===== config.mk =====
export PLATFORM = asap7
export DESIGN_NAME = spi_master_modes
export DESIGN_NICKNAME = d
export VERILOG_FILES = /design/src/rtl/spi_pkg.sv /design/src/rtl/spi_clk_div.sv /design/src/rtl/spi_master_modes.sv
export SDC_FILE = /design/constraint.sdc
export NUM_CORES = 1
export LEC_CHECK = 0
export BUFFER_PORTS_ARGS = -buffer_cell BUFx2_ASAP7_75t_R
export CELL_PAD_IN_SITES_DETAIL_PLACEMENT = 1
export CELL_PAD_IN_SITES_GLOBAL_PLACEMENT = 2
export CORE_MARGIN = 1
export CORE_UTILIZATION = 30
export CORNER = WC
export CTS_CLUSTER_DIAMETER = 20
export DETAILED_ROUTE_END_ITERATION = 8
export GPL_TIMING_DRIVEN = 0
export PLACE_DENSITY_LB_ADDON = 0.1
export SLEW_MARGIN = 25
export SYNTH_ARGS = -nofsm -noshare
export SYNTH_HDL_FRONTEND = slang
export SYNTH_HIERARCHICAL = 1
export SYNTH_MINIMUM_KEEP_SIZE = 0
export SYNTH_SLANG_ARGS = --single-unit

===== constraint.sdc =====
# times in ps, capacitances in fF
create_clock -name clk -period 830 [get_ports clk]
set_input_delay 166 -clock clk [delete_from_list [all_inputs] [get_ports clk]]
set_output_delay 166 -clock clk [all_outputs]
set_load 1 [all_outputs]

===== src/rtl/spi_pkg.sv =====
// Shared SPI definitions: FSM state encoding and the {cpol,cpha} mode constants.
package spi_pkg;

    localparam int STATE_W = 2;

    typedef enum logic [STATE_W-1:0] {
        IDLE  = 2'd0,
        SETUP = 2'd1,
        SHIFT = 2'd2,
        HOLD  = 2'd3
    } state_t;

    // Mode constants are packed as {cpol, cpha}
    localparam logic [1:0] MODE0 = 2'b00;
    localparam logic [1:0] MODE1 = 2'b01;
    localparam logic [1:0] MODE2 = 2'b10;
    localparam logic [1:0] MODE3 = 2'b11;

endpackage


===== src/rtl/spi_clk_div.sv =====
// SCK half-period tick generator: a one-cycle tick every clk_div+1 cycles while enabled.
module spi_clk_div #(
    parameter int DIV_W = 8
) (
    input  logic             clk,
    input  logic             reset,
    input  logic             enable,
    input  logic [DIV_W-1:0] clk_div,
    output logic             tick
);

    logic [DIV_W-1:0] cnt_q;

    assign tick = enable && (cnt_q == clk_div);

    // Reload on match rather than on wrap, so clk_div = all-ones never overflows
    always_ff @(posedge clk or posedge reset) begin
        if (reset) begin
            cnt_q <= '0;
        end else if (!enable || tick) begin
            cnt_q <= '0;
        end else begin
            cnt_q <= cnt_q + 1'b1;
        end
    end

endmodule


===== src/rtl/spi_master_modes.sv =====
// SPI master supporting all four CPOL/CPHA modes, selectable bit order and per-transfer
// chip select; every transfer setting is latched when start is accepted.
module spi_master_modes
    import spi_pkg::*;
#(
    parameter  int DATA_W = 8,
    parameter  int NUM_CS = 4,
    parameter  int DIV_W  = 8,
    localparam int CSW    = (NUM_CS > 1) ? $clog2(NUM_CS) : 1
) (
    input  logic              clk,
    input  logic              reset,
    input  logic              start,
    input  logic [DATA_W-1:0] data_in,
    input  logic [CSW-1:0]    cs_sel,
    input  logic              cpol,
    input  logic              cpha,
    input  logic              lsb_first,
    input  logic [DIV_W-1:0]  clk_div,
    input  logic              miso,
    output logic              mosi,
    output logic              sck,
    output logic [NUM_CS-1:0] cs_n,
    output logic              busy,
    output logic              done,
    output logic [DATA_W-1:0] data_out
);

    localparam int BW = $clog2(DATA_W);
    localparam int EW = BW + 1;
    localparam logic [EW-1:0] LAST_EDGE = EW'(2 * DATA_W - 1);

    state_t            state_q;
    logic [DATA_W-1:0] data_q, rx_q, dout_q;
    logic [NUM_CS-1:0] cs_n_q, cs_n_d;
    logic [DIV_W-1:0]  div_q;
    logic [EW-1:0]     edge_q;
    logic              cpol_q, cpha_q, lsb_q;
    logic              sck_q, mosi_q, busy_q, done_q, fin_q;
    logic              tick;
    logic [BW-1:0]     half;

    spi_clk_div #(.DIV_W(DIV_W)) u_div (
        .clk     (clk),
        .reset   (reset),
        .enable  (state_q != IDLE),
        .clk_div (div_q),
        .tick    (tick)
    );

    // Edge count / 2 is the index of the bit currently on the wire
    assign half = edge_q[EW-1:1];

    function automatic logic [BW-1:0] pos(input logic [BW-1:0] b, input logic lsb);
        return lsb ? b : BW'(DATA_W - 1) - b;
    endfunction

    // Out-of-range cs_sel matches no bit, leaving every select high
    always_comb begin
        cs_n_d = '1;
        for (int unsigned i = 0; i < NUM_CS; i++) begin
            if (32'(cs_sel) == i) cs_n_d[i] = 1'b0;
        end
    end

    // fin_q marks the extra IDLE cycle after HOLD so done/busy/cs_n land one cycle later
    always_ff @(posedge clk or posedge reset) begin
        if (reset) begin
            state_q <= IDLE;
            data_q  <= '0;
            rx_q    <= '0;
            dout_q  <= '0;
            cs_n_q  <= '1;
            div_q   <= '0;
            edge_q  <= '0;
            cpol_q  <= 1'b0;
            cpha_q  <= 1'b0;
            lsb_q   <= 1'b0;
            sck_q   <= 1'b0;
            mosi_q  <= 1'b0;
            busy_q  <= 1'b0;
            done_q  <= 1'b0;
            fin_q   <= 1'b0;
        end else begin
            done_q <= 1'b0;
            if (fin_q) begin
                fin_q  <= 1'b0;
                done_q <= 1'b1;
                busy_q <= 1'b0;
                cs_n_q <= '1;
                dout_q <= rx_q;
            end
            case (state_q)
                IDLE: begin
                    if (start && !busy_q && !done_q) begin
                        state_q <= SETUP;
                        data_q  <= data_in;
                        rx_q    <= '0;
                        cs_n_q  <= cs_n_d;
                        div_q   <= clk_div;
                        cpol_q  <= cpol;
                        cpha_q  <= cpha;
                        lsb_q   <= lsb_first;
                        sck_q   <= cpol;
                        mosi_q  <= lsb_first ? data_in[0] : data_in[DATA_W-1];
                        edge_q  <= '0;
                        busy_q  <= 1'b1;
                    end
                end
                SETUP: begin
                    if (tick) state_q <= SHIFT;
                end
                SHIFT: begin
                    if (tick) begin
                        sck_q <= ~sck_q;
                        if (!edge_q[0]) begin
                            if (!cpha_q) rx_q[pos(half, lsb_q)] <= miso;
                            else if (edge_q != '0) mosi_q <= data_q[pos(half, lsb_q)];
                        end else begin
                            if (cpha_q) rx_q[pos(half, lsb_q)] <= miso;
                            else if (edge_q != LAST_EDGE) mosi_q <= data_q[pos(half + BW'(1), lsb_q)];
                        end
                        if (edge_q == LAST_EDGE) begin
                            edge_q  <= '0;
                            state_q <= HOLD;
                        end else begin
                            edge_q <= edge_q + 1'b1;
                        end
                    end
                end
                HOLD: begin
                    if (tick) begin
                        state_q <= IDLE;
                        mosi_q  <= 1'b0;
                        fin_q   <= 1'b1;
                    end
                end
                default: state_q <= IDLE;
            endcase
        end
    end

    assign mosi     = mosi_q;
    assign sck      = sck_q;
    assign cs_n     = cs_n_q;
    assign busy     = busy_q;
    assign done     = done_q;
    assign data_out = dout_q;

endmodule


==> metrics, run 1 <==
IO Pins 41; Synth top cells by count 57 x DFFASRHQNx1, 47 x INVx1, 40 x OA21x2; CTS resizes 0; area delta synth->final 20.9%; M2 WL 494 um; Post-synth ARST share 100%; minimum clock period roughly 690 ps; worst path buffer plus inverter count 3; die height roughly 15 um; largest net degree at the start of global routing 19; CP max FO 9; WL final between 1000 and 1500 um; H-tree levels 3; Clock Sinks 57; Hold Buf Count CTS 0; DRT Pass-1 Iters 2; max-cap violations 0; max_slew headroom roughly 65%; critical path class reg2reg; Netlist Area Pre-Place 49.9 um2; top cell type by total area after synthesis DFFASRHQNx1; Detail Route M3 WL between 400 and 500 um; I/O Buffers 40; Site Rows 47; maximum vdd ir drop approximately 920 uV; Final Hold Viols 0; fin worst setup slack about 140 ps; crit path cell chain XNOR2x2 > OR4x1 > OR4x1 > BUFx6f > NOR2x2 > AND3x2 > OR2x6 > OA21x2 > BUFx6f > AND3x4 > AO32x1 > BUFx3; initial drt markers 97; Final Max Slew Viols 0; # Post-CTS Setup Buffers 0; via count roughly 3500; vias in the first global route 3361; setup_tns 0 ps; Crit path max-delay family simple AND/OR/NAND/NOR gates; status completed; clock transition at the registers of the reported paths just over 30 ps; maximum clock frequency ~1.5 GHz; dpl ws approximately 150 ps; Worst Path Required about 890 ps; sequential-to-total area share from yosys stat 43.3%; synthesized flop and latch total 57; Setup violations, final 0; Critical Path Sink Type flip-flop; first-pass GRT wire length 1720 um; die area 222 um2; Inserted Clock Buffers 9; gr usage total 6.07%; Final nets just under 500; crit start category flip-flop; M4 WL post-DR between 50 and 60 um; Primary FF master, synth DFFASRHQNx1; hold_ws between 90 and 100 ps; antenna cells 0; Unique masters post-synth 34; Worst-Skew Late Latency between 80 and 90 ps; Area contributors post-synth DFFASRHQNx1 43%, OA21x2 8.2%, NAND2x1 6.3%; clk_skew a little over 6 ps; Critical-path top delay cell DFFASRHQNx1; most common cell in the netlist DFFASRHQNx1; crit share post-route ~83%; share of the synthesized area in the top cell type between 40% and 50%; max incr delay on CP between 100 and 150 ps; fraction of layout cells with a size suffix above 1 39.1%; Die W about 15 um; Routed Antenna Nets 0; total core area 163 um2; Reg2Reg Setup Slack approximately 140 ps; GRT overflow 0; RSZ-0062 raised after global routing false; Placer Congestion around 0.53; Pwr Density approximately 4400 nW/um2; HP Class in2async; Synth Area per Inst about 0.14 um2; total DRC errors in the routed layout 0; Tot Pwr ~0.00026 W; Slew @ Worst Pin roughly 110 ps; Post-Synthesis Cells roughly 360; DR WL/cell between 1.5 and 2 um; Starting Density 30.6%; CTS tree done; Clock Tree Buf Depth 2; Leak between 600 and 700 nW; Root Driver BUFx4; number of vias per cell about 6.1; Post-DP HPWL between 800 and 900 um; Worst Path Arrival around 740 ps; Ys Warns 33
[worst reg2reg max path, stage by stage, from the launching register on]
cell	delay [ps]
DFFASRHQNx1	119
XNOR2x2	69
OR4x1	56
OR4x1	66
BUFx6f	36
NOR2x2	26
AND3x2	60
OR2x6	42
OA21x2	33
BUFx6f	33
AND3x4	49
AO32x1	40
BUFx3	26
[path summary, 6_finish.rpt]
check	depth (start not counted)	startpoint	to
worst min-delay path	2	reset	div_q[4]
worst max register to register	12	u_div/cnt_q[1]	rx_q[2]
max in group asynchronous	4	reset	rx_q[2]
worst max-delay path	12	u_div/cnt_q[1]	rx_q[2]
worst min register to register	2	data_out[1]	data_out[1]
min in group clk	2	data_out[1]	data_out[1]
[kinds of logic after synthesis]
| group | after synthesis | synth area share [%] |
|---|---|---|
| compound gates | 89 | 19.2 |
| xor+xnor | 14 | 4.50 |
| buf+inv | 78 | 9.82 |
| flops | 57 | 43.3 |
| other cells | 2 | 0.175 |
| simple gates | 123 | 23.0 |
[cell type report]
cell class	instances	area (um2)
plain buffers	28	2.65
inverters	50	2.27
clock buffers	15	1.79
well taps	94	2.74
fillers	999	103
repair buffers	42	3.38
clock inverters	1	0.0729
tie cells	57	2.49
flip-flops and latches	57	21.6
multi-input cells	226	23.3
[through the flow]
step | util, % | instances | area [um2]
2_1_floorplan | - | 418 | 52.3
3_3_place_gp | 35.5 | 552 | 58.0
3_5_place_dp | 35.8 | 554 | 58.5
4_1_cts | 37.0 | 570 | 60.3
5_1_grt | 37.0 | 570 | 60.3
6_report | 37.0 | 570 | 60.3
[power by group]
part           leakage [nW]  total [W]  switching, W  internal, W
Clock                  31.9  0.0000543     0.0000235    0.0000308
Sequential              131  0.0000965     0.0000161    0.0000803
Combinational           497   0.000113     0.0000488    0.0000640
Total                   660   0.000264     0.0000884     0.000175
[state kept, by name, summed over array words and instances, names as in the netlist, 2 cells and up]
signal,flops
u_div/cnt_q,8
data_q,8
data_out,8
div_q,8
cs_n,4
edge_q,4
rx_q,8
state_q,2
[placed cells by master (no fill, tap or decap), types with 2 or more instances in the layout]
master       netlist  final
AO221x1            3      3
NAND2x1           36     36
BUFx2             10     52
AND2x2             8      8
BUFx12             0      2
OR4x1              7      7
OR2x2             12     12
INVx2              2      2
AO32x1             8      8
AND3x1            19     19
BUFx6f             6      6
OAI22x1            5      5
BUFx4              0      9
OA211x2            3      3
XNOR2x2            9      9
DFFASRHQNx1       57     57
BUFx3             12     12
XOR2x2             5      5
AND4x2             5      5
OAI21x1            5      5
OA21x2            40     40
TIEHIx1            2     57
OR3x1             18     18
OA22x2             4      4
BUFx8              0      3
AO21x1            20     20
INVx1             47     46
AND3x2             5      5
NOR2x1             5      5
INVx3              1      3
AND4x1             3      3
[layer usage]
layer	track usage (%)	part of all wire, %	vias up
M7	0	0	-
M3	11.1	45	86
M2	14.6	47	1994
M4	1.96	5.1	28
M1	-	-	1370
M6	0	0	0
M5	2.15	2.7	0
Power figures use the tool's default switching activity.
==> run 2, diff against run 1 <==
--- a/config.mk
+++ b/config.mk
@@ -5,6 +5,7 @@
 export SDC_FILE = /design/constraint.sdc
 export NUM_CORES = 1
 export LEC_CHECK = 0
+export ABC_AREA = 1
 export BUFFER_PORTS_ARGS = -buffer_cell BUFx2_ASAP7_75t_R
 export CELL_PAD_IN_SITES_DETAIL_PLACEMENT = 1
 export CELL_PAD_IN_SITES_GLOBAL_PLACEMENT = 2
==> constraint.sdc (replaced) <==
# times in ps, capacitances in fF
create_clock -name clk -period 620 [get_ports clk]
set_input_delay 124 -clock clk [delete_from_list [all_inputs] [get_ports clk]]
set_output_delay 124 -clock clk [all_outputs]
set_load 1 [all_outputs]
==> metrics, run 2 <==
Psw 0.0000790 W (-11%); clock share of power 30.3% (+9.7 points); post-synthesis adder-cell area fraction 0% (unchanged); sw frac 33.7% (+0.23 points); clk_skew 6.76 ps (+0.541 ps); Reg power frac 37.1% (+0.6 points); M2 WL 453 um (-8.3%); largest family of logic cells by synthesized area simple AND/OR/NAND/NOR gates; crit path cell chain XNOR2x2 > NOR2x1 > NAND2x1 > NOR2x1 > AND2x2 > AO21x2 > OAI21x1 > INVx5 > NAND3x1 > NAND2x1; H-tree levels 3 (unchanged); Final Hold Viols 0 (unchanged); DR WL/cell 1.66 um (-9.6%); top cell type by total area after synthesis DFFASRHQNx1; Routed Antenna Nets 0 (unchanged); number of vias per cell 5.58 (-8.5%); Simple-Gate Fraction of Synth Area 25.5% (+2.5 points); first-pass GRT wire length 1540 um (-11%); CP max FO 9 (unchanged); Slew @ Worst Pin 183 ps (+69.6 ps); status completed; Ys Warns 33 (unchanged); antenna cells 0 (unchanged); I/O Buffers 40 (unchanged); Hold Buf Count CTS 0 (unchanged); via count 3159 (-9.2%); Root Driver BUFx4; maximum vdd ir drop 945 uV (+2.6%); GRT overflow 0 (unchanged); Clock Tree Buf Depth 2 (unchanged); die area 218 um2 (-1.6%); sequential-to-total area share from yosys stat 44.1% (+0.79 points); minimum clock period 539 ps (-146 ps); crit share post-route 86.9% (+4.4 points); M4 WL post-DR 48 um (-9.4%); DRT Pass-1 Iters 2 (unchanged); Post-DP HPWL 722 um (-11%); Inserted Clock Buffers 9 (unchanged); fraction of layout cells with a size suffix above 1 23.3% (-16 points); RSZ-0062 raised after global routing false; initial drt markers 23 (-76%); vias in the first global route 3183 (-5.3%); Leak 542 nW (-18%); Detail Route M3 WL 409 um (-13%); WL final 941 um (-10%); setup_tns 0 ps (unchanged); xor/xnor share of the synthesized area 6.87% (+2.4 points); maximum clock frequency 1.86 GHz (+27%); Final nets 492 (-0.81%); Starting Density 30.3% (-0.29 points); Setup violations, final 0 (unchanged); Critical-path top delay cell DFFASRHQNx1; die height 14.8 um (-0.78%); Critical Path Sink Type flip-flop; Post-Synthesis Cells 359 (-1.1%); CTS tree done; max_slew headroom 42.9% (-22 points); share of the synthesized area in the top cell type 44.1% (+0.79 points); Worst-Skew Late Latency 92 ps (+2 ps); Site Rows 47 (unchanged); critical path class reg2reg; total core area 162 um2 (-0.84%); max-cap violations 0 (unchanged); Worst Path Arrival 598 ps (-146 ps); Synth Area per Inst 0.136 um2 (-0.69%); Synth top cells by count 67 x NOR2x1, 62 x INVx1, 57 x DFFASRHQNx1; Area after DPL 57.6 um2 (-1.4%); Area contributors post-synth DFFASRHQNx1 44%, NOR2x1 12%, AO21x1 5.9%; Primary FF master, synth DFFASRHQNx1; # Post-CTS Setup Buffers 0 (unchanged); fillcell total 1003 (+0.40%); synthesized flop and latch total 57 (unchanged); clock transition at the registers of the reported paths 32 ps (about the same); CTS resizes 0 (unchanged); most common cell after layout, fill and taps aside NOR2x1; worst path buffer plus inverter count 1 (-2); Final Max Slew Viols 0 (unchanged); Unique masters post-synth 27 (-21%); Pint 0.000155 W (-12%); area delta synth->final 21.2%; Crit path max-delay family simple AND/OR/NAND/NOR gates; Clock Sinks 57 (unchanged); IO Pins 41 (unchanged); most frequent cells in the layout 67 x NOR2x1, 61 x INVx1, 57 x BUFx2, 57 x DFFASRHQNx1, 57 x TIEHIx1; Post-synth ARST share 100% (unchanged); HP Class in2async; max incr delay on CP 115 ps (-4 ps); largest net degree at the start of global routing 21 (+2); combinational fraction of design power 32.6% (-10 points); most common cell in the netlist NOR2x1; total DRC errors in the routed layout 0 (unchanged); Die W 14.8 um (-0.78%); Pwr Density 3940 nW/um2 (-10%); design area 59.4 um2 (-1.5%); Placer Congestion 0.525 (-0.74%); crit start category flip-flop; gr usage total 5.78% (-0.29 points); Compound-Gate Fraction of Synth Area 15.3% (-3.9 points); Netlist Area Pre-Place 49.0 um2 (-1.8%); Worst Path Required 679 ps (-210 ps)
## run 2: changes by cell type after synthesis, sizes merged, moves of 8 or more
cell / delta
NOR2: +62
OA21: -36
OR3: -16
INV: +15
AO21: +14
BUF: -14
NAND3: +13
OR2: -13
AND3: -12
OAI21: +12
NAND2: -10
AND4: -8
OR4: -8
## run 2: power by group through the flow
stage                     logic [W]  registers [W]  clock network [W]
after CTS                 0.0000771      0.0000872          0.0000725
after detailed placement  0.0000769      0.0000888                  0
after floorplan           0.0000676      0.0000873                  0
final                     0.0000764      0.0000869          0.0000709
after global routing      0.0000811      0.0000880          0.0000757
after global placement    0.0000752      0.0000889                  0
## run 2: routing by layer
layer	global-route usage, %	part of all wire [%]
M5	2.56	3.2
M6	0	0
M3	10.1	43
M4	1.81	5.1
M2	14.1	48
M7	0	0
## run 2: stage by stage
stage	std cells	util (%)	hold slack, ps	power (W)	setup WS, ps
global route	566	36.7	40.1	0.000245	53.4
CTS	566	36.7	42.8	0.000237	73.6
floorplan	414	-	79.9	0.000155	131
finish	566	36.7	45.7	0.000234	81.0
global placement	548	35.3	85.1	0.000164	44.2
detailed placement	550	35.6	83.6	0.000166	79.0
## run 2: worst reg2reg max path: stages (launching register included)
cell	delay, ps
DFFASRHQNx1	115
XNOR2x2	69
NOR2x1	20
NAND2x1	23
NOR2x1	17
AND2x2	44
AO21x2	51
OAI21x1	72
INVx5	52
NAND3x1	24
NAND2x1	19
## run 2: cells by family after synthesis
group / count (synthesis)
and+or+nand+nor: 129
buffers and inverters: 79
other: 2
AOI/OAI and AO/OA: 71
xor gates and xnor gates: 21
DFF: 57
## run 2: area by class of cell
type                            instances  area (um2)  area share, %
Tap cell                               94        2.74           4.61
Clock inverter                          1      0.0729          0.123
Timing Repair Buffer                   42        3.44           5.79
Buffer                                 14        1.02           1.72
Multi-Input combinational cell        221        23.4           39.3
Clock buffer                           15        1.72           2.90
Inverter                               65        2.96           4.98
Tie cell                               57        2.49           4.20
Sequential cell                        57        21.6           36.4
## run 2: final timing paths
check,startpoint,endpoint,slack (ps),cells after the start
max,u_div/cnt_q[5],rx_q[7],81,10
min,reset,div_q[6],46,2
max reg2reg,u_div/cnt_q[5],rx_q[7],81,10
min reg2reg,cs_n[1],cs_n[1],85,1
max in group asynchronous,reset,cs_n[2],480,3
min in group clk,cs_sel[1],cs_n[3],51,2
